$ cat config.mk
export PLATFORM = asap7
export DESIGN_NAME = cb_policy_engine
export DESIGN_NICKNAME = d
export VERILOG_FILES = /design/src/rtl/nanotrade_pkg.sv /design/src/rtl/cb_confirm_filter.sv /design/src/rtl/cb_policy_engine.sv
export SDC_FILE = /design/constraint.sdc
export NUM_CORES = 1
export LEC_CHECK = 0
export BUFFER_PORTS_ARGS = -buffer_cell BUFx2_ASAP7_75t_R
export CORE_MARGIN = 1
export CORE_UTILIZATION = 51
export CORNER = WC
export DETAILED_ROUTE_END_ITERATION = 12
export PLACE_DENSITY = 0.75
export SYNTH_ARGS = -nofsm -noshare
export SYNTH_HDL_FRONTEND = slang
export SYNTH_SLANG_ARGS = --single-unit
export TNS_END_PERCENT = 100
$ cat constraint.sdc
# times in ps, capacitances in fF
create_clock -name clk -period 1341 [get_ports clk]
set_input_delay 134.1 -clock clk [delete_from_list [all_inputs] [get_ports clk]]
set_output_delay 134.1 -clock clk [all_outputs]
set_load 1 [all_outputs]
$ cat src/rtl/nanotrade_pkg.sv
// Shared encodings for the nanotrade circuit-breaker path: breaker modes,
// ML result classes and the countdown width.
package nanotrade_pkg;

  localparam int CD_W = 9;

  typedef enum logic [1:0] {
    CB_NORMAL   = 2'b00,
    CB_THROTTLE = 2'b01,
    CB_WIDEN    = 2'b10,
    CB_PAUSE    = 2'b11
  } cb_mode_e;

  typedef enum logic [2:0] {
    ML_NORMAL          = 3'd0,
    ML_FLASH_CRASH     = 3'd3,
    ML_ORDER_IMBALANCE = 3'd4,
    ML_QUOTE_STUFFING  = 3'd5
  } ml_class_e;

  // Mode encodings are not ordered by severity, so rank them explicitly.
  function automatic logic [1:0] cb_severity(input cb_mode_e m);
    case (m)
      CB_PAUSE:    cb_severity = 2'd3;
      CB_THROTTLE: cb_severity = 2'd2;
      CB_WIDEN:    cb_severity = 2'd1;
      default:     cb_severity = 2'd0;
    endcase
  endfunction

endpackage

$ cat src/rtl/cb_confirm_filter.sv
// Debounces ML results: qualifies them, counts consecutive same-class hits for
// THROTTLE/WIDEN, and blocks those classes during the post-self-heal holdoff.
module cb_confirm_filter
  import nanotrade_pkg::*;
#(
  parameter int CONF_MIN  = 16,
  parameter int CONFIRM_N = 2,
  parameter int HOLDOFF   = 8
) (
  input  logic       clk,
  input  logic       rst_n,
  input  logic       ml_valid,
  input  logic [2:0] ml_class,
  input  logic [7:0] ml_confidence,
  input  logic       host_clear,
  input  logic       mode_change,
  input  logic       heal,
  output logic       pause_hit,
  output logic       throttle_hit,
  output logic       widen_hit
);

  localparam int CW = $clog2(CONFIRM_N + 2);
  localparam int HW = $clog2(HOLDOFF + 2);
  localparam logic [CW-1:0] CNT_MAX   = CW'(CONFIRM_N);
  localparam logic [HW-1:0] HOLD_LOAD = HW'(HOLDOFF);
  localparam logic [7:0]    CONF_MIN_L = 8'(CONF_MIN);

  logic [CW-1:0] cnt_q, cnt_inc;
  logic [2:0]    cls_q;
  logic [HW-1:0] hold_q;
  logic          qual, is_pause, is_debounced, hold_active, confirmed;

  always_comb begin
    // Confidence 0 maps to a zero countdown, so it can never qualify.
    qual         = ml_valid && (ml_confidence >= CONF_MIN_L) && (ml_confidence != 8'd0);
    is_pause     = qual && (ml_class == ML_FLASH_CRASH);
    hold_active  = (hold_q != '0);
    is_debounced = qual && !hold_active &&
                   ((ml_class == ML_ORDER_IMBALANCE) || (ml_class == ML_QUOTE_STUFFING));
    if ((cnt_q != '0) && (ml_class == cls_q))
      cnt_inc = (cnt_q >= CNT_MAX) ? cnt_q : cnt_q + 1'b1;
    else
      cnt_inc = CW'(1);
    confirmed    = is_debounced && (cnt_inc >= CNT_MAX);
    pause_hit    = is_pause;
    throttle_hit = confirmed && (ml_class == ML_QUOTE_STUFFING);
    widen_hit    = confirmed && (ml_class == ML_ORDER_IMBALANCE);
  end

  always_ff @(posedge clk or negedge rst_n) begin
    if (!rst_n) begin
      cnt_q  <= '0;
      cls_q  <= ML_NORMAL;
      hold_q <= '0;
    end else begin
      if (host_clear || mode_change || (ml_valid && (ml_class == ML_NORMAL)) || is_pause) begin
        cnt_q <= '0;
      end else if (is_debounced) begin
        cnt_q <= cnt_inc;
        cls_q <= ml_class;
      end

      if (host_clear)       hold_q <= '0;
      else if (heal)        hold_q <= HOLD_LOAD;
      else if (hold_active) hold_q <= hold_q - 1'b1;
    end
  end

endmodule

$ cat src/rtl/cb_policy_engine.sv
// Circuit-breaker mode FSM and countdown driven by ML anomaly results.
// Optional trip statistics counter enabled by defining CB_STATS_EN.
module cb_policy_engine
  import nanotrade_pkg::*;
#(
  parameter int CONF_MIN  = 16,
  parameter int CONFIRM_N = 2,
  parameter int HOLDOFF   = 8
) (
  input  logic            clk,
  input  logic            rst_n,
  input  logic            ml_valid,
  input  logic [2:0]      ml_class,
  input  logic [7:0]      ml_confidence,
  input  logic            host_clear,
  output logic [1:0]      cb_mode,
  output logic [3:0]      cb_param,
  output logic [CD_W-1:0] cb_countdown,
  output logic            cb_active,
  output logic [7:0]      trip_cnt
);

  cb_mode_e        mode_q, mode_d, req_mode;
  logic [3:0]      param_q, param_d, req_param;
  logic [CD_W-1:0] cd_q, cd_d, cd_new;
  logic            req_valid, heal, mode_change;
  logic            pause_hit, throttle_hit, widen_hit;

  cb_confirm_filter #(
    .CONF_MIN  (CONF_MIN),
    .CONFIRM_N (CONFIRM_N),
    .HOLDOFF   (HOLDOFF)
  ) u_filter (
    .clk           (clk),
    .rst_n         (rst_n),
    .ml_valid      (ml_valid),
    .ml_class      (ml_class),
    .ml_confidence (ml_confidence),
    .host_clear    (host_clear),
    .mode_change   (mode_change),
    .heal          (heal),
    .pause_hit     (pause_hit),
    .throttle_hit  (throttle_hit),
    .widen_hit     (widen_hit)
  );

  always_comb begin
    cd_new    = {ml_confidence, 1'b0};
    req_valid = pause_hit || throttle_hit || widen_hit;
    req_mode  = CB_NORMAL;
    req_param = 4'd0;
    if (pause_hit) begin
      req_mode = CB_PAUSE;
    end else if (throttle_hit) begin
      req_mode  = CB_THROTTLE;
      req_param = ml_confidence[7:4];
    end else if (widen_hit) begin
      req_mode  = CB_WIDEN;
      req_param = {1'b0, ml_confidence[7:5]};
    end

    mode_d  = mode_q;
    param_d = param_q;
    cd_d    = cd_q;
    heal    = 1'b0;
    if (host_clear || (ml_valid && (ml_class == ML_NORMAL))) begin
      mode_d  = CB_NORMAL;
      param_d = 4'd0;
      cd_d    = '0;
    end else if (req_valid && (cb_severity(req_mode) > cb_severity(mode_q))) begin
      mode_d  = req_mode;
      param_d = req_param;
      cd_d    = cd_new;
    end else if (req_valid && (req_mode == mode_q)) begin
      param_d = req_param;
      cd_d    = (cd_new > cd_q) ? cd_new : cd_q;
    end else if (mode_q != CB_NORMAL) begin
      // Self-heal on the edge the countdown reaches zero; this arms the holdoff.
      if (cd_q <= CD_W'(1)) begin
        mode_d  = CB_NORMAL;
        param_d = 4'd0;
        cd_d    = '0;
        heal    = 1'b1;
      end else begin
        cd_d = cd_q - 1'b1;
      end
    end
    mode_change = (mode_d != mode_q);
  end

  always_ff @(posedge clk or negedge rst_n) begin
    if (!rst_n) begin
      mode_q  <= CB_NORMAL;
      param_q <= 4'd0;
      cd_q    <= '0;
    end else begin
      mode_q  <= mode_d;
      param_q <= param_d;
      cd_q    <= cd_d;
    end
  end

  assign cb_mode      = mode_q;
  assign cb_param     = param_q;
  assign cb_countdown = cd_q;
  assign cb_active    = (mode_q != CB_NORMAL);

`ifdef CB_STATS_EN
  logic [7:0] trip_q;
  logic       trip;

  // Preemption counts as a new trip; a same-mode retrigger does not.
  assign trip = mode_change && (mode_d != CB_NORMAL);

  always_ff @(posedge clk or negedge rst_n) begin
    if (!rst_n)                         trip_q <= 8'd0;
    else if (trip && (trip_q != 8'hFF)) trip_q <= trip_q + 8'd1;
  end

  assign trip_cnt = trip_q;
`else
  assign trip_cnt = 8'd0;
`endif

endmodule

$ cat asap7_excerpts/config.mk
# Excerpt of asap7/config.mk
# The design's config.mk overrides what is set with ?=.
export DONT_USE_CELLS          = *x1p*_ASAP7* *xp*_ASAP7*
export DONT_USE_CELLS          += SDF* ICG*
export IO_PLACER_H             ?= M4
export IO_PLACER_V             ?= M5
export PLACE_DENSITY ?= 0.60
export MIN_ROUTING_LAYER       ?= M2
export MIN_CLK_ROUTING_LAYER   ?= M4
export MAX_ROUTING_LAYER       ?= M7
$ cat asap7_excerpts/tech.lef
# Excerpt of asap7/lef/asap7_tech_1x_201209.lef
LAYER M2
  TYPE ROUTING ;
  DIRECTION HORIZONTAL ;
  WIDTH 0.018 ;
  PITCH 0.045 0.036 ;
END M2
LAYER M3
  TYPE ROUTING ;
  DIRECTION VERTICAL ;
  PITCH 0.036 ;
  WIDTH 0.018 ;
END M3
LAYER M4
  TYPE ROUTING ;
  DIRECTION HORIZONTAL ;
  PITCH 0.048 ;
  WIDTH 0.024 ;
END M4
LAYER M5
  TYPE ROUTING ;
  DIRECTION VERTICAL ;
  PITCH 0.048 ;
  WIDTH 0.024 ;
END M5
LAYER M6
  TYPE ROUTING ;
  DIRECTION HORIZONTAL ;
  PITCH 0.064 ;
  WIDTH 0.032 ;
END M6
LAYER M7
  TYPE ROUTING ;
  DIRECTION VERTICAL ;
  PITCH 0.064 ;
  WIDTH 0.032 ;
  TYPE ROUTING ;
  DIRECTION VERTICAL ;
END M7
# Excerpt of asap7/lef/asap7sc7p5t_28_R_1x_220121a.lef
SITE asap7sc7p5t
  CLASS CORE ;
  SIZE 0.054 BY 0.270 ;
END asap7sc7p5t
$ cat asap7_excerpts/setRC.tcl
# Excerpt of asap7/setRC.tcl
# Resistance in kohm and capacitance in fF, per um of wire. Final timing uses extracted values instead.
set_layer_rc -layer M2 -resistance 4.62311E-02 -capacitance 1.84542E-01
set_layer_rc -layer M3 -resistance 3.63251E-02 -capacitance 1.53955E-01
set_layer_rc -layer M4 -resistance 2.03083E-02 -capacitance 1.89434E-01
set_layer_rc -layer M5 -resistance 1.93005E-02 -capacitance 1.71593E-01
set_layer_rc -layer M6 -resistance 1.18619E-02 -capacitance 1.76146E-01
set_layer_rc -layer M7 -resistance 1.25311E-02 -capacitance 1.47030E-01
set_wire_rc -signal -resistance 3.23151E-02 -capacitance 1.73323E-01
set_wire_rc -clock -resistance 5.13971E-02 -capacitance 1.44549E-01
$ cat asap7_excerpts/cells.lib
/* An excerpt, not the whole library; the values are those that the flow read. It holds, for a
   selection of cell families, the type with the most instances after synthesis of the first run. It
   also covers part of the worst setup path after layout of the first run. Some of that path's arcs
   have their delay table, with only the index points near the path's slews and loads. Of an arc's
   conditions, only those that set its delay on the path are kept. All files have the units and
   conditions of the first. Everything else is left out. */
/* asap7/lib/NLDM/asap7sc7p5t_AO_RVT_SS_nldm_211120.lib.gz */
library (asap7sc7p5t_AO_RVT_SS_nldm_211120) {
  delay_model : table_lookup;
  capacitive_load_unit (1,ff);
  leakage_power_unit : "1pW";
  time_unit : "1ps";
  voltage_unit : "1V";
  nom_temperature : 100;
  nom_voltage : 0.63;
  operating_conditions (PVT_0P63V_100C) {
    process : 1;
    temperature : 100;
    voltage : 0.63;
  }
  lu_table_template (delay_template_7x7_x1) {
    variable_1 : input_net_transition;
    variable_2 : total_output_net_capacitance;
  }
  cell (AO21x1_ASAP7_75t_R) {
    area : 0.08748;
    leakage_power () {
      value : 1595.57;
    }
    pin (Y) {
      direction : output;
      function : "(A1 * A2) + (B)";
      max_capacitance : 46.08;
    }
    pin (A1) {
      direction : input;
      capacitance : 0.514506;
    }
    pin (A2) {
      direction : input;
      capacitance : 0.528252;
    }
    pin (B) {
      direction : input;
      capacitance : 0.529141;
    }
  }
  cell (AOI221x1_ASAP7_75t_R) {
    area : 0.20412;
    pin (Y) {
      direction : output;
      function : "(!A1 * !B1 * !C) + (!A1 * !B2 * !C) + (!A2 * !B1 * !C) + (!A2 * !B2 * !C)";
      max_capacitance : 46.08;
      timing () {
        related_pin : "B1";
        timing_sense : negative_unate;
        timing_type : combinational;
        when : "(A1 * !A2 * B2 * !C)";
        cell_fall (delay_template_7x7_x1) {
          index_1 ("40, 80, 160");
          index_2 ("1.44, 2.88");
          values ( \
            "36.5527, 49.2648", \
            "48.8178, 63.5564", \
            "66.1608, 85.7776" \
          );
        }
      }
    }
    pin (A1) {
      direction : input;
      capacitance : 0.820883;
    }
    pin (A2) {
      direction : input;
      capacitance : 0.775728;
    }
    pin (B1) {
      direction : input;
      capacitance : 0.822134;
    }
    pin (B2) {
      direction : input;
      capacitance : 0.782233;
    }
    pin (C) {
      direction : input;
      capacitance : 0.816621;
    }
  }
}
/* asap7/lib/NLDM/asap7sc7p5t_INVBUF_RVT_SS_nldm_220122.lib.gz */
library (asap7sc7p5t_INVBUF_RVT_SS_nldm_211120) {
  cell (BUFx2_ASAP7_75t_R) {
    area : 0.0729;
    leakage_power () {
      value : 1885.9;
    }
    pin (Y) {
      direction : output;
      function : "A";
      max_capacitance : 92.16;
    }
    pin (A) {
      direction : input;
      capacitance : 0.5065;
    }
  }
  cell (INVx1_ASAP7_75t_R) {
    area : 0.04374;
    leakage_power () {
      value : 707.158;
    }
    pin (Y) {
      direction : output;
      function : "!A";
      max_capacitance : 46.08;
    }
    pin (A) {
      direction : input;
      capacitance : 0.578766;
    }
  }
}
/* asap7/lib/NLDM/asap7sc7p5t_OA_RVT_SS_nldm_211120.lib.gz */
library (asap7sc7p5t_OA_RVT_SS_nldm_211120) {
  lu_table_template (delay_template_7x7_x1) {
    variable_1 : input_net_transition;
    variable_2 : total_output_net_capacitance;
  }
  cell (OA21x2_ASAP7_75t_R) {
    area : 0.10206;
    pin (Y) {
      direction : output;
      function : "(A1 * B) + (A2 * B)";
      max_capacitance : 92.16;
      timing () {
        related_pin : "B";
        timing_sense : positive_unate;
        timing_type : combinational;
        when : "(A1 * !A2)";
        cell_rise (delay_template_7x7_x1) {
          index_1 ("20, 40");
          index_2 ("1.44, 2.88");
          values ( \
            "35.238, 41.0318", \
            "40.1875, 45.9779" \
          );
        }
      }
    }
    pin (A1) {
      direction : input;
      capacitance : 0.513005;
    }
    pin (A2) {
      direction : input;
      capacitance : 0.542924;
    }
    pin (B) {
      direction : input;
      capacitance : 0.531608;
    }
  }
}
/* asap7/lib/NLDM/asap7sc7p5t_SEQ_RVT_SS_nldm_220123.lib */
library (asap7sc7p5t_SEQ_RVT_SS_nldm_220123) {
  lu_table_template (delay_template_7x7) {
    variable_1 : input_net_transition;
    variable_2 : total_output_net_capacitance;
  }
  cell (DFFASRHQNx1_ASAP7_75t_R) {
    area : 0.37908;
    leakage_power () {
      value : 4004.39;
    }
    pin (QN) {
      direction : output;
      function : "IQN";
      max_capacitance : 46.08;
      timing () {
        related_pin : "CLK";
        timing_sense : non_unate;
        timing_type : rising_edge;
        cell_rise (delay_template_7x7) {
          index_1 ("40, 80");
          index_2 ("1.44, 2.88, 5.76");
          values ( \
            "96.0466, 109.524, 131.846", \
            "106.946, 120.426, 142.748" \
          );
        }
      }
    }
    pin (CLK) {
      direction : input;
      capacitance : 0.433982;
    }
    pin (D) {
      direction : input;
      capacitance : 0.527811;
    }
    pin (RESETN) {
      direction : input;
      capacitance : 0.704025;
    }
    pin (SETN) {
      direction : input;
      capacitance : 1.02641;
    }
    ff (IQN,IQNN) {
      clear : "!SETN";
      clocked_on : "CLK";
      next_state : "!D";
      preset : "!RESETN";
    }
  }
}
/* asap7/lib/NLDM/asap7sc7p5t_SIMPLE_RVT_SS_nldm_211120.lib.gz */
library (asap7sc7p5t_SIMPLE_RVT_SS_nldm_211120) {
  lu_table_template (delay_template_7x7_x1) {
    variable_1 : input_net_transition;
    variable_2 : total_output_net_capacitance;
  }
  cell (AND4x1_ASAP7_75t_R) {
    area : 0.10206;
    leakage_power () {
      value : 1383.4;
    }
    pin (Y) {
      direction : output;
      function : "(A * B * C * D)";
      max_capacitance : 46.08;
      timing () {
        related_pin : "B";
        timing_sense : positive_unate;
        timing_type : combinational;
        cell_rise (delay_template_7x7_x1) {
          index_1 ("40, 80, 160");
          index_2 ("1.44, 2.88, 5.76");
          values ( \
            "55.7968, 66.75, 86.3224", \
            "64.2542, 75.4826, 95.1994", \
            "77.0123, 88.434, 108.48" \
          );
        }
      }
    }
    pin (A) {
      direction : input;
      capacitance : 0.553061;
    }
    pin (B) {
      direction : input;
      capacitance : 0.510941;
    }
    pin (C) {
      direction : input;
      capacitance : 0.507309;
    }
    pin (D) {
      direction : input;
      capacitance : 0.526481;
    }
  }
  cell (XNOR2x2_ASAP7_75t_R) {
    area : 0.16038;
    pin (Y) {
      direction : output;
      function : "(A * B) + (!A * !B)";
      max_capacitance : 92.16;
      timing () {
        related_pin : "B";
        timing_sense : negative_unate;
        timing_type : combinational;
        when : "!A";
        cell_rise (delay_template_7x7_x1) {
          index_1 ("20, 40, 80");
          index_2 ("2.88, 5.76");
          values ( \
            "52.0103, 61.6559", \
            "57.6436, 67.4198", \
            "65.4359, 75.0696" \
          );
        }
      }
    }
    pin (A) {
      direction : input;
      capacitance : 0.902191;
    }
    pin (B) {
      direction : input;
      capacitance : 0.858791;
    }
  }
}
# [Yosys cells after proc, flatten, opt, wreduce, memory -nomap -nowiden]
# Index checks and enable logic that the tools add are counted.
[totals] out_inout_bits=24 regBits=24 inputBits=15
[classes] n_lt_le_gt_ge=6 bitwise=1 reduce_logical=32 n_eq_ne=13 addsub=3 mux=38
[ops] op="$mux W9" n=6
[ops] op="$mux W4" n=10
[ops] op="$mux W2" n=14
[ops] op="$logic_and A1 B1 Y1" n=12
[ops] op="$pmux W2 S3" n=2
[ops] op="$reduce_bool A4 Y1" n=3
[ops] op="$gt A9 B9 Y1" n=1
[ops] op="$le A9 B1 Y1 const B" n=1
[ops] op="$sub A9 B1 Y9 const B" n=1
[ops] op="$eq A2 B2 Y1 const B" n=4
[ops] op="$ge A8 B5 Y1 const B" n=1
[ops] op="$reduce_bool A8 Y1" n=1
[ops] op="$logic_or A1 B1 Y1" n=7
[ops] op="$eq A3 B3 Y1 const B" n=2
[ops] op="$reduce_and A2 Y1" n=3
[ops] op="$reduce_bool A2 Y1" n=3
[ops] op="$mux W1" n=5
[ops] op="$eq A2 B1 Y1 const B" n=2
[ops] op="$ge A2 B2 Y1 const B" n=2
[ops] op="$ne A4 B3 Y1 const B" n=1
[ops] op="$sub A4 B1 Y4 const B" n=1
[ops] op="$eq A3 B2 Y1 const B" n=1
[ops] op="$eq A3 B3 Y1" n=1
[ops] op="$logic_not A3 Y1" n=1
[ops] op="other kinds (8)" n=8

# [Logic depth before layout (Yosys ltp)]
# Gate-level depths: netlist of the first run.
[depth] depth_word=23 mapped_depth=11 mapped_depth_nobuf=7

# [Hierarchy]
# A second synthesis of the first run with hierarchy kept.
[unflattened] cells_unflattened=223 area_unflattened_um2=28.431
[by_module_without_submodules] module="cb_policy_engine" seq_area_each_um2=5.686 n_inst=1 cells_each=161 area_each_um2=19.741
[by_module_without_submodules] module="cb_confirm_filter" seq_area_each_um2=3.412 n_inst=1 cells_each=62 area_each_um2=8.690

# [Least setup slack after synthesis of the first run]
# Ideal clock, no wire load.
[synth_timing] path_kind="input to register" startpoint="input ml_confidence[7]" endpoint="register param_q[3], in the netlist cb_param[3]" t_required_ps=1307.7 cell_stages=10 arrival_time_ps=536.3 path_slack_ps=771.5 cell_sequence="BUFx4f -> OR4x1 -> AND5x2 -> AND2x2 -> OR3x1 -> BUFx2 -> AO21x1 -> INVx1 -> AO32x1 -> BUFx2"
[synth_between] elab_chain_cells=17
[synth_lines] element="from (decl)" line_no="cb_policy_engine.sv:14" rtl="input logic [7:0] ml_confidence,"
[synth_lines] element="$ge A8 B5 Y1" line_no="cb_confirm_filter.sv:36" rtl="qual = ml_valid && (ml_confidence >= CONF_MIN_L) && (ml_confidence != 8'd0);"
[synth_lines] element="$logic_and A1 B1 Y1 (2 in series)" line_no="cb_confirm_filter.sv:36"
[synth_lines] element="$logic_and A1 B1 Y1 (2 in series)" line_no="cb_confirm_filter.sv:39" rtl="is_debounced = qual && !hold_active &&"
[synth_lines] element="$logic_and A1 B1 Y1" line_no="cb_confirm_filter.sv:45" rtl="confirmed = is_debounced && (cnt_inc >= CNT_MAX);"
[synth_lines] element="$logic_and A1 B1 Y1" line_no="cb_confirm_filter.sv:48" rtl="widen_hit = confirmed && (ml_class == ML_ORDER_IMBALANCE);"
[synth_lines] element="$mux W2" line_no="cb_policy_engine.sv:57" rtl="end else if (widen_hit) begin"
[synth_lines] element="$mux W2" line_no="cb_policy_engine.sv:54" rtl="end else if (throttle_hit) begin"
[synth_lines] element="$mux W2" line_no="cb_policy_engine.sv:52" rtl="if (pause_hit) begin"
[synth_lines] element="$eq A2 B2 Y1 / $eq A2 B1 Y1 (equally long branches)" line_no="nanotrade_pkg.sv:23" rtl="case (m)"
[synth_lines] element="$pmux W2 S3" line_no="nanotrade_pkg.sv:23"
[synth_lines] element="$mux W2" line_no="cb_policy_engine.sv:66" rtl="if (host_clear || (ml_valid && (ml_class == ML_NORMAL))) begin"
[synth_lines] element="$gt A2 B2 Y1" line_no="cb_policy_engine.sv:70" rtl="end else if (req_valid && (cb_severity(req_mode) > cb_severity(mode_q))) begin"
[synth_lines] element="$logic_and A1 B1 Y1" line_no="cb_policy_engine.sv:70"
[synth_lines] element="$reduce_bool A4 Y1 (no line) / $mux W4 (equally long branches)"
[synth_lines] element="$reduce_and A2 Y1 (no line) / $mux W4 (equally long branches)"
[synth_lines] element="to (signal assigned)" line_no="cb_policy_engine.sv:98" rtl="param_q <= param_d;"
[synth_lines] element="to (decl)" line_no="cb_policy_engine.sv:24" rtl="logic [3:0] param_q, param_d, req_param;"
# Several ways; a longest one is shown, not always the timed one. The select of a mux whose other input is x is not followed.
# A chain may end at the register's enable or synchronous reset.

# [Worst setup path after layout of the first run]
[layout_timing] startpoint="register u_filter.hold_q[0]" endpoint="register u_filter.cnt_q[1]"
[layout_between] elab_chain_cells=21
[layout_lines] element="from (decl)" line_no="cb_confirm_filter.sv:31" rtl="logic [HW-1:0] hold_q;"
[layout_lines] element="from (signal assigned)" line_no="cb_confirm_filter.sv:66" rtl="else if (hold_active) hold_q <= hold_q - 1'b1;"
[layout_lines] element="$reduce_bool A4 Y1 *" line_no="cb_confirm_filter.sv:38" rtl="hold_active = (hold_q != '0);"
[layout_lines] element="$logic_not A1 Y1 *" line_no="cb_confirm_filter.sv:39"
[layout_lines] element="$logic_and A1 B1 Y1 * (2 in series)" line_no="cb_confirm_filter.sv:39"
[layout_lines] element="$logic_and A1 B1 Y1 *" line_no="cb_confirm_filter.sv:45"
[layout_lines] element="$logic_and A1 B1 Y1" line_no="cb_confirm_filter.sv:48"
[layout_lines] element="$mux W2" line_no="cb_policy_engine.sv:57"
[layout_lines] element="$mux W2" line_no="cb_policy_engine.sv:54"
[layout_lines] element="$mux W2" line_no="cb_policy_engine.sv:52"
[layout_lines] element="[... 3 more ...]"
[layout_lines] element="$gt A2 B2 Y1" line_no="cb_policy_engine.sv:70"
[layout_lines] element="$logic_and A1 B1 Y1" line_no="cb_policy_engine.sv:70"
[layout_lines] element="$mux W2 *" line_no="cb_policy_engine.sv:70"
[layout_lines] element="$mux W2 *" line_no="cb_policy_engine.sv:66"
[layout_lines] element="net mode_d[1]" line_no="cb_policy_engine.sv:23" rtl="cb_mode_e mode_q, mode_d, req_mode;"
[layout_lines] element="$ne A2 B2 Y1 *" line_no="cb_policy_engine.sv:88" rtl="mode_change = (mode_d != mode_q);"
[layout_lines] element="$logic_or A1 B1 Y1 * (3 in series)" line_no="cb_confirm_filter.sv:57" rtl="if (host_clear || mode_change || (ml_valid && (ml_class == ML_NORMAL)) || is_pause) begin"
[layout_lines] element="$mux W2 / $reduce_bool A2 Y1 (equally long branches)"
[layout_lines] element="to (signal assigned)" line_no="cb_confirm_filter.sv:60" rtl="cnt_q <= cnt_inc;"
[layout_lines] element="to (decl)" line_no="cb_confirm_filter.sv:29" rtl="logic [CW-1:0] cnt_q, cnt_inc;"
# Mark *: on every way through the listed nets, which the timed path passes. The rest lies on a longest branch. The select of a mux whose other input is x is not followed.

# [Cells and area after synthesis of the first run, for the excerpt's cell types]
[synth_cell_usage] cell_type="INVx1" n=29 total_area_um2=1.268
[synth_cell_usage] cell_type="DFFASRHQNx1" n=24 total_area_um2=9.098
[synth_cell_usage] cell_type="AO21x1" n=20 total_area_um2=1.750
[synth_cell_usage] cell_type="AND4x1" n=15 total_area_um2=1.531
[synth_cell_usage] cell_type="BUFx2" n=14 total_area_um2=1.021
[synth_cell_usage] cell_type="OA21x2" n=8 total_area_um2=0.816
[synth_cell_usage] cell_type="XNOR2x2" n=6 total_area_um2=0.962
[synth_cell_usage] cell_type="AOI221x1" n=2 total_area_um2=0.408
[synth_cell_usage] cell_type="types not in the excerpt (30)" n=94 total_area_um2=10.760
[synth_cell_usage] cell_type="all cells" n=212 total_area_um2=27.615

# [Slew, load and delay along the final worst setup path of the first run]
# Loads are pin plus wire capacitance. Wire resistance can move a delay away from a plain table lookup.
[layout_launch] path_kind="register to register" launch_clock_arrival_ps=73.5
[layout_arcs] cell_type="DFFASRHQNx1" arc="CLK->QN" edges="rise->rise" input_wire_delay_ps=0.0 in_slew_ps=64.8 fanout=6 output_load_fF=4.85 arc_delay_ps=131.3
[layout_arcs] cell_type="AND4x1" arc="B->Y" edges="rise->rise" input_wire_delay_ps=0.5 in_slew_ps=92.2 fanout=2 output_load_fF=1.77 arc_delay_ps=68.7
[layout_arcs] cell_type="AND5x2" arc="E->Y" edges="rise->rise" input_wire_delay_ps=0.1 in_slew_ps=39.2 fanout=10 output_load_fF=7.33 arc_delay_ps=86.3
[layout_arcs] cell_type="AND3x2" arc="C->Y" edges="rise->rise" input_wire_delay_ps=0.8 in_slew_ps=68.0 fanout=6 output_load_fF=3.86 arc_delay_ps=63.7
[layout_arcs] cell_type="AOI221x1" arc="B1->Y" edges="rise->fall" input_wire_delay_ps=0.3 in_slew_ps=42.0 fanout=2 output_load_fF=1.72 arc_delay_ps=39.6
[layout_arcs] cell_type="XNOR2x2" arc="B->Y" edges="fall->rise" input_wire_delay_ps=0.3 in_slew_ps=64.7 fanout=4 output_load_fF=3.35 arc_delay_ps=63.9
[layout_arcs] cell_type="OA211x2" arc="B->Y" edges="rise->rise" input_wire_delay_ps=0.4 in_slew_ps=34.2 fanout=2 output_load_fF=1.82 arc_delay_ps=48.2
[layout_arcs] cell_type="OA21x2" arc="B->Y" edges="rise->rise" input_wire_delay_ps=0.2 in_slew_ps=28.2 fanout=1 output_load_fF=0.59 arc_delay_ps=33.8
[layout_capture] arrival_time_ps=611.5 t_required_ps=1396.7 path_slack_ps=785.2

==> impl_metrics.json, run 1 <==
{
  "cts_hold_buffers": 0,
  "yosys_warnings": 1,
  "syn_avg_cell_area_sq_um": 0.130,
  "fin_skew_ps": 6.85,
  "grt_pass1_wl_um": 850,
  "wirelength_um": 531,
  "combPwrFrac_pct": 33.5,
  "area_delta_synth_final_pct": 14.4,
  "critPathMaxFanout": 10,
  "antenna_cells": 0,
  "num_rows": 26,
  "crit_family": "simple AND/OR/NAND/NOR gates",
  "vdd_drop_max_v": 0.000300,
  "dp.cells": 306,
  "setup_violations": 0,
  "startpoint_type": "register",
  "arrival_ps": 611,
  "drt-pass1-iter-count": 4,
  "pre_cts_slack_ps": 733,
  "dieHeight_um": 9.36,
  "finalCritPeriodShare_pct": 41.4,
  "vias_per_cell": 6.72,
  "power_density_nw_per_um2": 1030,
  "syn_area_sq_um": 27.6,
  "cts_buffer_depth": 2,
  "hold_viol_final": 0,
  "post_cts_resize_count": 0,
  "grt.total_usage_pct": 7.47,
  "cp_slowest_cell": "DFFASRHQNx1",
  "first_global_vias": 1873,
  "synth_top_area_share_pct": 32.9,
  "seq_area_frac_synth_pct": 32.9,
  "worstMarginPinSlew_ps": 170,
  "crit_required_ps": 1397,
  "switching_share_pct": 37.1,
  "fin_area_sq_um": 31.6,
  "synth_top_cell_by_area": "DFFASRHQNx1",
  "clkLatencyLatePin_ps": 74,
  "io_pins": 39,
  "yosys-top-cells-area": "DFFASRHQNx1, AO21x1, AO22x1",
  "layout-drive-gt1-share_pct": 29.1,
  "fp.dieW_um": 9.36,
  "fmax_mhz": 1800,
  "seqPwrFrac_pct": 39.1,
  "power.static_leakage_uw": 0.348,
  "critPathKind": "register to register",
  "r2r_setup_slack_ps": 785,
  "critPathBufInv": 0,
  "drtIter0Drc": 53,
  "slew_viol_final": 0,
  "worstHoldPathType": "input pin to asynchronous set/reset pin",
  "async_reset_ff_share_pct": 100,
  "final_cells": 310,
  "fin_crit_ps": 556,
  "vias": 2083,
  "finalWorstSetupSlack_ps": 785,
  "crit_cells": 7,
  "start_util_pct": 54.0,
  "clkPwrFrac_pct": 27.4,
  "worstSetupEndpointType": "register",
  "cts_tree": "built",
  "cts.sinks": 24,
  "maxCapViolations": 0,
  "routabilityCongestion": 0.519,
  "status": "finished, final reports clean",
  "timing.rr.start": "u_filter.hold_q[0]$_DFFE_PN0P_",
  "post-cts-setup-buffers": 0,
  "ant_nets": 0,
  "ff2ff_path_depth": 7,
  "finalPower_uw": 32.6,
  "post_dp_cell_area_sq_um": 31.2,
  "synthFlopType": "DFFASRHQNx1",
  "wl_per_cell_um": 1.71,
  "p_int_uw": 20.1,
  "yosysUniqueCellTypes": 38,
  "setup-tns-final_ps": 0,
  "clk_pin_slew_ps": 65,
  "nNetsFinal": 274,
  "dpl.hpwl_um": 404,
  "ys_ff_latch": 24,
  "synth_cells": 212,
  "overflow": 0,
  "grt_setup_unrepaired": "false",
  "root_buffer": "BUFx2",
  "die_area_sq_um": 87.6,
  "numPortBuffers": 30,
  "core_sq_um": 51.2,
  "ctsHtreeMaxLevel": 1,
  "slew_headroom_pct": 46.9,
  "cts_buffers": 3,
  "grt_max_degree": 25,
  "critical_path.max_stage_delay_ps": 131,
  "path_cells": "AND4x1 -> AND5x2 -> AND3x2 -> AOI221x1 -> XNOR2x2 -> OA211x2 -> OA21x2",
  "yosysMostFrequentCell": "INVx1",
  "synthTopCellsByCount": "INVx1, DFFASRHQNx1, AO21x1",
  "drc_errors": 0,
  "timing.rr.end": "u_filter.cnt_q[1]$_DFFE_PN0P_",
  "power.switching_uw": 12.1
}
==> logic make-up after synthesis <==
logic type / after synthesis / share of synthesized area, %
other: 2 / 0.317
AOI/OAI and AO/OA: 64 / 27.6
DFF: 24 / 32.9
and+or+nand+nor: 65 / 23.7
xor gates and xnor gates: 9 / 5.28
adders and majority gates: 1 / 0.475
buffers and inverters: 47 / 9.77
==> placed cells by master, fill, tap and decap left out, drive strengths merged <==
| cell | count |
|---|---|
| NAND2 | 7 |
| INV | 29 |
| AND5 | 2 |
| TIEHI | 24 |
| AND3 | 11 |
| BUF | 34 |
| AND4 | 17 |
| OR3 | 3 |
| OA31 | 1 |
| OR4 | 3 |
| XOR2 | 3 |
| TIELO | 8 |
| NOR3 | 1 |
| DFFASRHQN | 24 |
| NAND3 | 2 |
| AND2 | 11 |
| NOR2 | 5 |
| OA21 | 8 |
| OR2 | 3 |
| MAJ | 1 |
| AOI211 | 3 |
| AO221 | 3 |
| AO31 | 1 |
| AOI21 | 5 |
| OAI21 | 3 |
| AO32 | 1 |
| AOI221 | 2 |
| OA211 | 4 |
| AO22 | 13 |
| AO21 | 20 |
| XNOR2 | 6 |
==> power groups by stage <==
stage | clock (uW) | sequential, uW | combinational (uW)
floorplan | 0 | 12.8 | 9.36
global placement | 0 | 13.0 | 10.8
detailed placement | 0 | 13.1 | 10.9
CTS | 9.13 | 12.7 | 10.9
global route | 9.60 | 12.8 | 11.4
finish | 8.91 | 12.7 | 10.9
==> metal layers <==
layer  track usage (%)  up-vias  wire length [um]
M1                   -      806                 -
M2                17.7     1125               210
M3                14.0      122               247
M4                2.30       30                51
M5                2.50        0                21
M6                   0        0                 0
M7                   0        -                 0
==> final cells by class <==
type,instances,area (sq um)
clock buffers,4,0.394
fillers,321,19.6
inverters,29,1.27
multi-input cells,139,15.7
flip-flops and latches,24,9.10
well taps,52,1.52
tie cells,32,1.40
repair buffers,30,2.19
==> state kept, by name, indices dropped and copies added (netlist names) <==
name	count
u_filter.cls_q	3
u_filter.cnt_q	2
u_filter.hold_q	4
cb_countdown	9
cb_param	4
cb_mode	2
==> how the worst max path moves through the flow <==
stage	start	end
after floorplan	ml_confidence[7]	cb_param[3]$_DFFE_PN0P_
after global placement	ml_confidence[7]	cb_countdown[0]$_DFFE_PN0P_
final	u_filter.hold_q[0]$_DFFE_PN0P_	u_filter.cnt_q[1]$_DFFE_PN0P_
after global routing	u_filter.hold_q[0]$_DFFE_PN0P_	u_filter.cnt_q[1]$_DFFE_PN0P_
after detailed placement	ml_confidence[7]	cb_countdown[0]$_DFFE_PN0P_
after CTS	u_filter.hold_q[0]$_DFFE_PN0P_	u_filter.cnt_q[1]$_DFFE_PN0P_
==> stage by stage <==
stage	utilization [%]	hold slack (ps)
2_1_floorplan	-	81.3
3_3_place_gp	61.0	85.2
3_5_place_dp	61.0	85.9
4_1_cts	61.7	75.9
5_1_grt	61.7	74.9
6_report	61.7	75.9
Note: power is estimated with default switching activity, not from simulation.
==> run 2: changes to the inputs <==
ABC_AREA = 1   (was not set)
PLACE_DENSITY = 0.74   (was 0.75)
clock period = 520 ps   (was 1341 ps; I/O delays follow)
==> run 2 against run 1 <==
  * The flow now finishes with violations (setup timing)
  * Maximum frequency is 1.7% lower
  * Worst setup slack worse by 830 ps
  * Via count is 23% higher
  * First-iteration DRC count is 25% lower
  * Flip-flop and latch count stayed put
==> impl_metrics.json, run 2 <==
{
  "status": "finished, violations left",
  "violations": "setup timing",
  "grt_max_degree": 25,
  "routabilityCongestion": 0.525,
  "io_pins": 39,
  "num_rows": 28,
  "area_delta_synth_final_pct": 34.3,
  "nNetsFinal": 386,
  "fp.dieW_um": 9.78,
  "yosysMostFrequentCell": "INVx1",
  "grt_pass1_wl_mm": 1.07,
  "critPathKind": "register to register",
  "slew_headroom_pct": 47.1,
  "arrival_ps": 617,
  "startpoint_type": "register",
  "root_buffer": "BUFx2",
  "power_density_nw_per_um2": 5200,
  "synthSimpleGateAreaFrac_pct": 27.1,
  "largest_reg_flops": 9,
  "synth_top_cell_by_area": "DFFASRHQNx1",
  "synth_top_area_share_pct": 29.5,
  "wirelength_um": 629,
  "layout-drive-gt1-share_pct": 43.2,
  "hold_viol_final": 0,
  "core_sq_um": 58.4,
  "syn_area_sq_um": 30.8,
  "wl_m2_um": 233,
  "grt_setup_unrepaired": "true",
  "final_common_cell": "BUFx2",
  "first_global_vias": 2434,
  "dr_wl_m4_um": 43,
  "synth_fa_ha_area_share_pct": 0,
  "yosys-top-cells-area": "DFFASRHQNx1, OAI21x1, NOR2x1",
  "drtIter0Drc": 40,
  "worstSetupEndpointType": "register",
  "dp.cells": 405,
  "vias": 2552,
  "synth-xor-area-share_pct": 5.72,
  "setup-tns-final_ps": -862,
  "yosys_warnings": 1,
  "cts.sinks": 24,
  "synth_cells": 244,
  "wl_per_cell_um": 1.48,
  "layout_common_cells": "BUFx2, INVx1, DFFASRHQNx1, TIEHIx1, NOR2x1",
  "ctsHtreeMaxLevel": 1,
  "dpl.hpwl_um": 504,
  "finalWorstSetupSlack_ps": -45.4,
  "vdd_drop_max_v": 0.00138,
  "antenna_cells": 0,
  "cts_buffers": 3,
  "clkLatencyLatePin_ps": 75,
  "fin_skew_ps": 7.48,
  "m3_length_um": 333,
  "grt.total_usage_pct": 8.36,
  "maxCapViolations": 0,
  "die_area_sq_um": 95.6,
  "seq_area_frac_synth_pct": 29.5,
  "cts_buffer_depth": 2,
  "overflow": 0,
  "async_reset_ff_share_pct": 100,
  "worstHoldPathType": "input pin to register",
  "power.static_leakage_uw": 0.487,
  "synth_compound_area_share_pct": 26.6,
  "numPortBuffers": 30,
  "ys_ff_latch": 24,
  "critPathMaxFanout": 6,
  "worstMarginPinSlew_ps": 169,
  "synth_comb_area_leader": "simple AND/OR/NAND/NOR gates",
  "drc_errors": 0,
  "hold_ws_ps": 4.29,
  "slew_viol_final": 0,
  "clk_pin_slew_ps": 67,
  "finalCritPeriodShare_pct": 109,
  "ant_nets": 0,
  "yosysUniqueCellTypes": 34,
  "cts_tree": "built",
  "dieHeight_um": 9.78,
  "final_cells": 426,
  "drt-pass1-iter-count": 4,
  "setup_violations": 23,
  "fin_crit_ps": 565,
  "crit_required_ps": 571,
  "syn_avg_cell_area_sq_um": 0.126,
  "synthTopCellsByCount": "INVx1, DFFASRHQNx1, NOR2x1",
  "fmax_mhz": 1770,
  "synthFlopType": "DFFASRHQNx1",
  "vias_per_cell": 5.99,
  "start_util_pct": 52.8
}
-- run 2: cell count changes in the layout (fill, tap and decap cells not counted), moves of 10 or more --
cell / delta
OAI21x1: +13
BUFx2: +59
OAI22x1: +10
BUFx3: +14
AND4x1: -11
AO22x1: -13
NOR2x1: +14
-- run 2: repair_timing --
item,in CTS,in global routing
gates resized for setup,3,4
setup buffers,7,7
hold buffers,4,0
endpoints found under the setup margin,22,24
pin swaps,12,18
hold endpoints to repair,27,0
-- run 2: path summary, 6_finish.rpt --
check / depth (start not counted) / end / startpoint / slack [ps]
setup / recovery: 15 / cb_countdown[0]$_DFFE_PN0P_ / u_filter.cls_q[0]$_DFFE_PN0P_ / -45
hold / removal: 3 / cb_countdown[3]$_DFFE_PN0P_ / ml_confidence[2] / 4
setup reg to reg: 15 / cb_countdown[0]$_DFFE_PN0P_ / u_filter.cls_q[0]$_DFFE_PN0P_ / -45
hold reg to reg: 1 / cb_param[3]$_DFFE_PN0P_ / cb_param[3]$_DFFE_PN0P_ / 80
max in group asynchronous: 2 / u_filter.cls_q[1]$_DFFE_PN0P_ / rst_n / 460
min in group asynchronous: 2 / cb_countdown[2]$_DFFE_PN0P_ / rst_n / 15
-- run 2: critical path: stages (launching register included) --
cell         delay (ps)
DFFASRHQNx1         110
XOR2x2               54
NAND2x2              20
NOR2x2               25
BUFx3                34
NAND2x2              23
NOR2x1               25
OAI21x1              30
OAI21x1              31
NOR2x2               29
NAND2x1              18
NOR2x1               27
NOR2x2               31
BUFx6f               41
NOR2x2               15
AO21x2               26
-- run 2: logic make-up after synthesis --
logic type | count (synthesis)
and+or+nand+nor | 83
AOI/OAI and AO/OA | 68
buffers and inverters | 56
DFF | 24
xor gates and xnor gates | 11
other | 2
-- run 2: cell type report --
type,instances,area (sq um)
Tap cell,56,1.63
Timing Repair Buffer,108,8.44
Sequential cell,24,9.10
Inverter,40,1.85
Clock buffer,4,0.394
Fill cell,346,17.0
Multi-Input combinational cell,162,18.6
Tie cell,32,1.40
-- run 2: per-stage QoR --
| stage | util [%] | instance area [sq um] | setup slack (ps) | power, uW |
|---|---|---|---|---|
| floorplan | - | 32.3 | -38.5 | 153 |
| global placement | 67.5 | 39.4 | -41.0 | 190 |
| detailed placement | 67.5 | 39.4 | -56.9 | 190 |
| CTS | 70.0 | 40.8 | -51.3 | 214 |
| global route | 71.0 | 41.4 | -76.0 | 224 |
| finish | 71.0 | 41.4 | -45.4 | 216 |
-- run 2: where the power goes --
part	switching (uW)	internal (uW)	leakage, uW
Clock	13.4	9.74	0.00613
Sequential	6.49	41.2	0.0476
Combinational	69.3	74.9	0.434
-- run 2: routing by layer --
metal	track usage [%]	part of all wire, %
M3	18.0	53
M7	0	0
M5	1.92	2.9
M6	0	0
M4	1.93	6.8
M2	18.5	37
==> run 3: changes to the inputs <==
SYNTH_HIERARCHICAL = 1   (was not set)
SYNTH_MINIMUM_KEEP_SIZE = 0   (was not set)
==> run 3 against run 2 <==
  * The flow still finishes with violations (setup timing)
  * Sequential share of layout area decreased by 2.1 points
  * Total power decreased by 43%
  * Synthesized area increased by 18%
  * Critical endpoint is now u_filter/cnt_q[0]$_DFFE_PN0P_
==> impl_metrics.json, run 3 <==
{
  "layout_common_cells": "BUFx2, NAND2x1, INVx1",
  "worstMarginPinSlew_ps": 172,
  "ant_nets": 0,
  "hold_path_end": "cb_countdown[3]$_DFFE_PN0P_",
  "yosys-top-cells-area": "DFFASRHQNx1, NAND2x1, OAI21x1",
  "cts_buffer_depth": 2,
  "drt-pass1-iter-count": 2,
  "first_global_vias": 2601,
  "dr_wl_m4_um": 74,
  "pre_cts_slack_ps": -128,
  "clk_pin_slew_ps": 66,
  "power.static_leakage_uw": 0.554,
  "finalWorstSetupSlack_ps": -131,
  "drc_errors": 0,
  "synth_top_area_share_pct": 25.0,
  "ff2ff_path_depth": 17,
  "cts_buffers": 3,
  "m2_usage_pct": 19.1,
  "cts.sinks": 24,
  "largest_reg_flops": 9,
  "grt.total_usage_pct": 7.96,
  "hold_path_depth": 3,
  "io_pins": 39,
  "crit_required_ps": 573,
  "timing.rr.start": "u_filter/cls_q[0]$_DFFE_PN0P_",
  "startpoint_type": "register",
  "critPathKind": "register to register",
  "r2r_setup_slack_ps": -131,
  "routabilityCongestion": 0.578,
  "yosys_warnings": 33,
  "fin_crit_ps": 651,
  "setup_violations": 22,
  "hold_viol_final": 0,
  "status": "finished, violations left",
  "synthFlopType": "DFFASRHQNx1",
  "dieHeight_um": 10.4,
  "fin_skew_ps": 7.20,
  "start_util_pct": 53.6,
  "fmax_mhz": 1540,
  "root_buffer": "BUFx2",
  "clkLatencyLatePin_ps": 75,
  "maxCapViolations": 0,
  "die_area_sq_um": 109,
  "violations": "setup timing",
  "area_delta_synth_final_pct": 25.7,
  "grt_use_m3_pct": 15.5,
  "synth_cells": 292,
  "async_reset_ff_share_pct": 100,
  "fp.dieW_um": 10.4,
  "grt_pass1_wl_mm": 1.13,
  "synthTopCellsByCount": "NAND2x1, INVx1, NOR2x1",
  "wl_m2_um": 268,
  "layout-drive-gt1-share_pct": 41.9,
  "arrival_ps": 704,
  "grt_max_degree": 25,
  "ys_ff_latch": 24,
  "nNetsFinal": 418,
  "seq_area_frac_synth_pct": 25.0,
  "synth_top_cell_by_area": "DFFASRHQNx1",
  "hold_ws_ps": 3.94,
  "critPathMaxFanout": 5,
  "power_density_nw_per_um2": 2680,
  "grt.busiest_layer": "M2",
  "slew_headroom_pct": 46.3,
  "core_sq_um": 67.8,
  "vias_per_cell": 6.09,
  "yosysUniqueCellTypes": 37,
  "syn_area_sq_um": 36.3,
  "finalCritPeriodShare_pct": 125,
  "wirelength_um": 704,
  "wl_per_cell_um": 1.53,
  "fin_util_pct": 67.4,
  "drtIter0Drc": 39,
  "worstSetupEndpointType": "register",
  "overflow": 0,
  "cts_tree": "built",
  "numPortBuffers": 30,
  "min_from": "ml_confidence[2]",
  "timing.rr.end": "u_filter/cnt_q[0]$_DFFE_PN0P_",
  "ctsHtreeMaxLevel": 1,
  "worstHoldPathType": "input pin to register",
  "antenna_cells": 0,
  "dpl.hpwl_um": 582,
  "m3_length_um": 335,
  "final_common_cell": "BUFx2",
  "vias": 2806,
  "slew_viol_final": 0,
  "syn_avg_cell_area_sq_um": 0.124,
  "yosysMostFrequentCell": "NAND2x1",
  "num_rows": 30,
  "vdd_drop_max_v": 0.00117,
  "grt_setup_unrepaired": "true",
  "use_m4_pct": 1.84
}
## run 3: changes by cell type in the layout (fill, tap and decap cells not counted), moves of 5 or more
cell,previous run,this run
NOR2x1,19,24
OAI22x1,10,1
NAND3x1,3,11
AOI21x1,14,22
AO21x1,13,3
OAI21x1,16,23
NAND2x1,13,39
AND3x1,10,3
AND2x2,11,17
BUFx2,92,85
## run 3: cell families (layout without fill, tap and decap cells)
family | after synthesis | in the layout | share of synthesized area (%)
AND/OR/NAND/NOR | 118 | 118 | 33.1
AO/OA/AOI/OAI | 63 | 63 | 21.1
XOR/XNOR | 20 | 20 | 8.86
adder cells (fa/ha/maj) | 1 | 1 | 0.361
other | 3 | 32 | 0.361
buffers and inverters | 63 | 143 | 11.2
flip-flops | 24 | 24 | 25.0
## run 3: cell type report
| cell class | count | area (sq um) |
|---|---|---|
| clock buffers | 3 | 0.219 |
| fillers | 384 | 22.1 |
| inverters | 42 | 2.01 |
| multi-input cells | 202 | 23.5 |
| flip-flops and latches | 24 | 9.10 |
| well taps | 60 | 1.75 |
| tie cells | 32 | 1.40 |
| repair buffers | 98 | 7.73 |
## run 3: how the worst max path moves through the flow
stage	startpoint	endpoint	slack (ps)	cells after the start
floorplan	u_filter/hold_q[0]$_DFFE_PN0P_	u_filter/cnt_q[0]$_DFFE_PN0P_	-141	17
global route	u_filter/cls_q[1]$_DFFE_PN0P_	u_filter/cls_q[0]$_DFFE_PN0P_	-160	17
CTS	u_filter/cls_q[1]$_DFFE_PN0P_	u_filter/cnt_q[0]$_DFFE_PN0P_	-129	16
global placement	u_filter/cls_q[2]$_DFFE_PN0P_	u_filter/cnt_q[0]$_DFFE_PN0P_	-109	16
detailed placement	u_filter/cls_q[1]$_DFFE_PN0P_	u_filter/cnt_q[0]$_DFFE_PN0P_	-128	16
finish	u_filter/cls_q[0]$_DFFE_PN0P_	u_filter/cnt_q[0]$_DFFE_PN0P_	-131	17
## run 3: power by group
part	total [uW]	internal, uW	leakage (uW)	switching (uW)
clock	18.1	4.70	0.00283	13.4
combinational	68.5	32.6	0.506	35.4
sequential	35.8	33.2	0.0459	2.56
## run 3: per-stage QoR
| stage | total power [uW] | cells | setup TNS, ps | area, sq um |
|---|---|---|---|---|
| after floorplan | 83.5 | 321 | -1641 | 37.7 |
| after CTS | 120 | 452 | -1296 | 44.6 |
| after detailed placement | 102 | 447 | -1263 | 44.2 |
| after global routing | 127 | 461 | -2291 | 45.7 |
| after global placement | 101 | 447 | -1062 | 44.2 |
| final | 122 | 461 | -1793 | 45.7 |
## run 3: worst max-delay path: stages (launching register included)
cell         delay, ps
DFFASRHQNx1        110
XOR2x2              48
NAND2x1             25
NOR2x1              28
NAND2x2             36
NOR2x2              29
INVx2               17
AOI21x1             22
XOR2x1              49
AOI21x1             46
OAI21x1             29
AOI21x1             25
OAI22x1             23
NOR2x1              22
OAI21x1             24
AOI21x1             49
NAND2x2             25
OAI21x1             19
## run 3: repair_timing
item,in CTS,in global routing
hold buffers,1,1
endpoints found under the hold margin,24,1
gates cloned,0,1
endpoints found under the setup margin,22,22
setup buffers,1,8
pin swaps,2,21
gates resized for setup,1,10
## run 3: routing by layer
layer  up-vias  part of all wire (%)
M7           -                     0
M6           0                     0
M5           0                   3.6
M4          27                    11
M3         170                    48
M2        1515                    38
M1        1094                     -
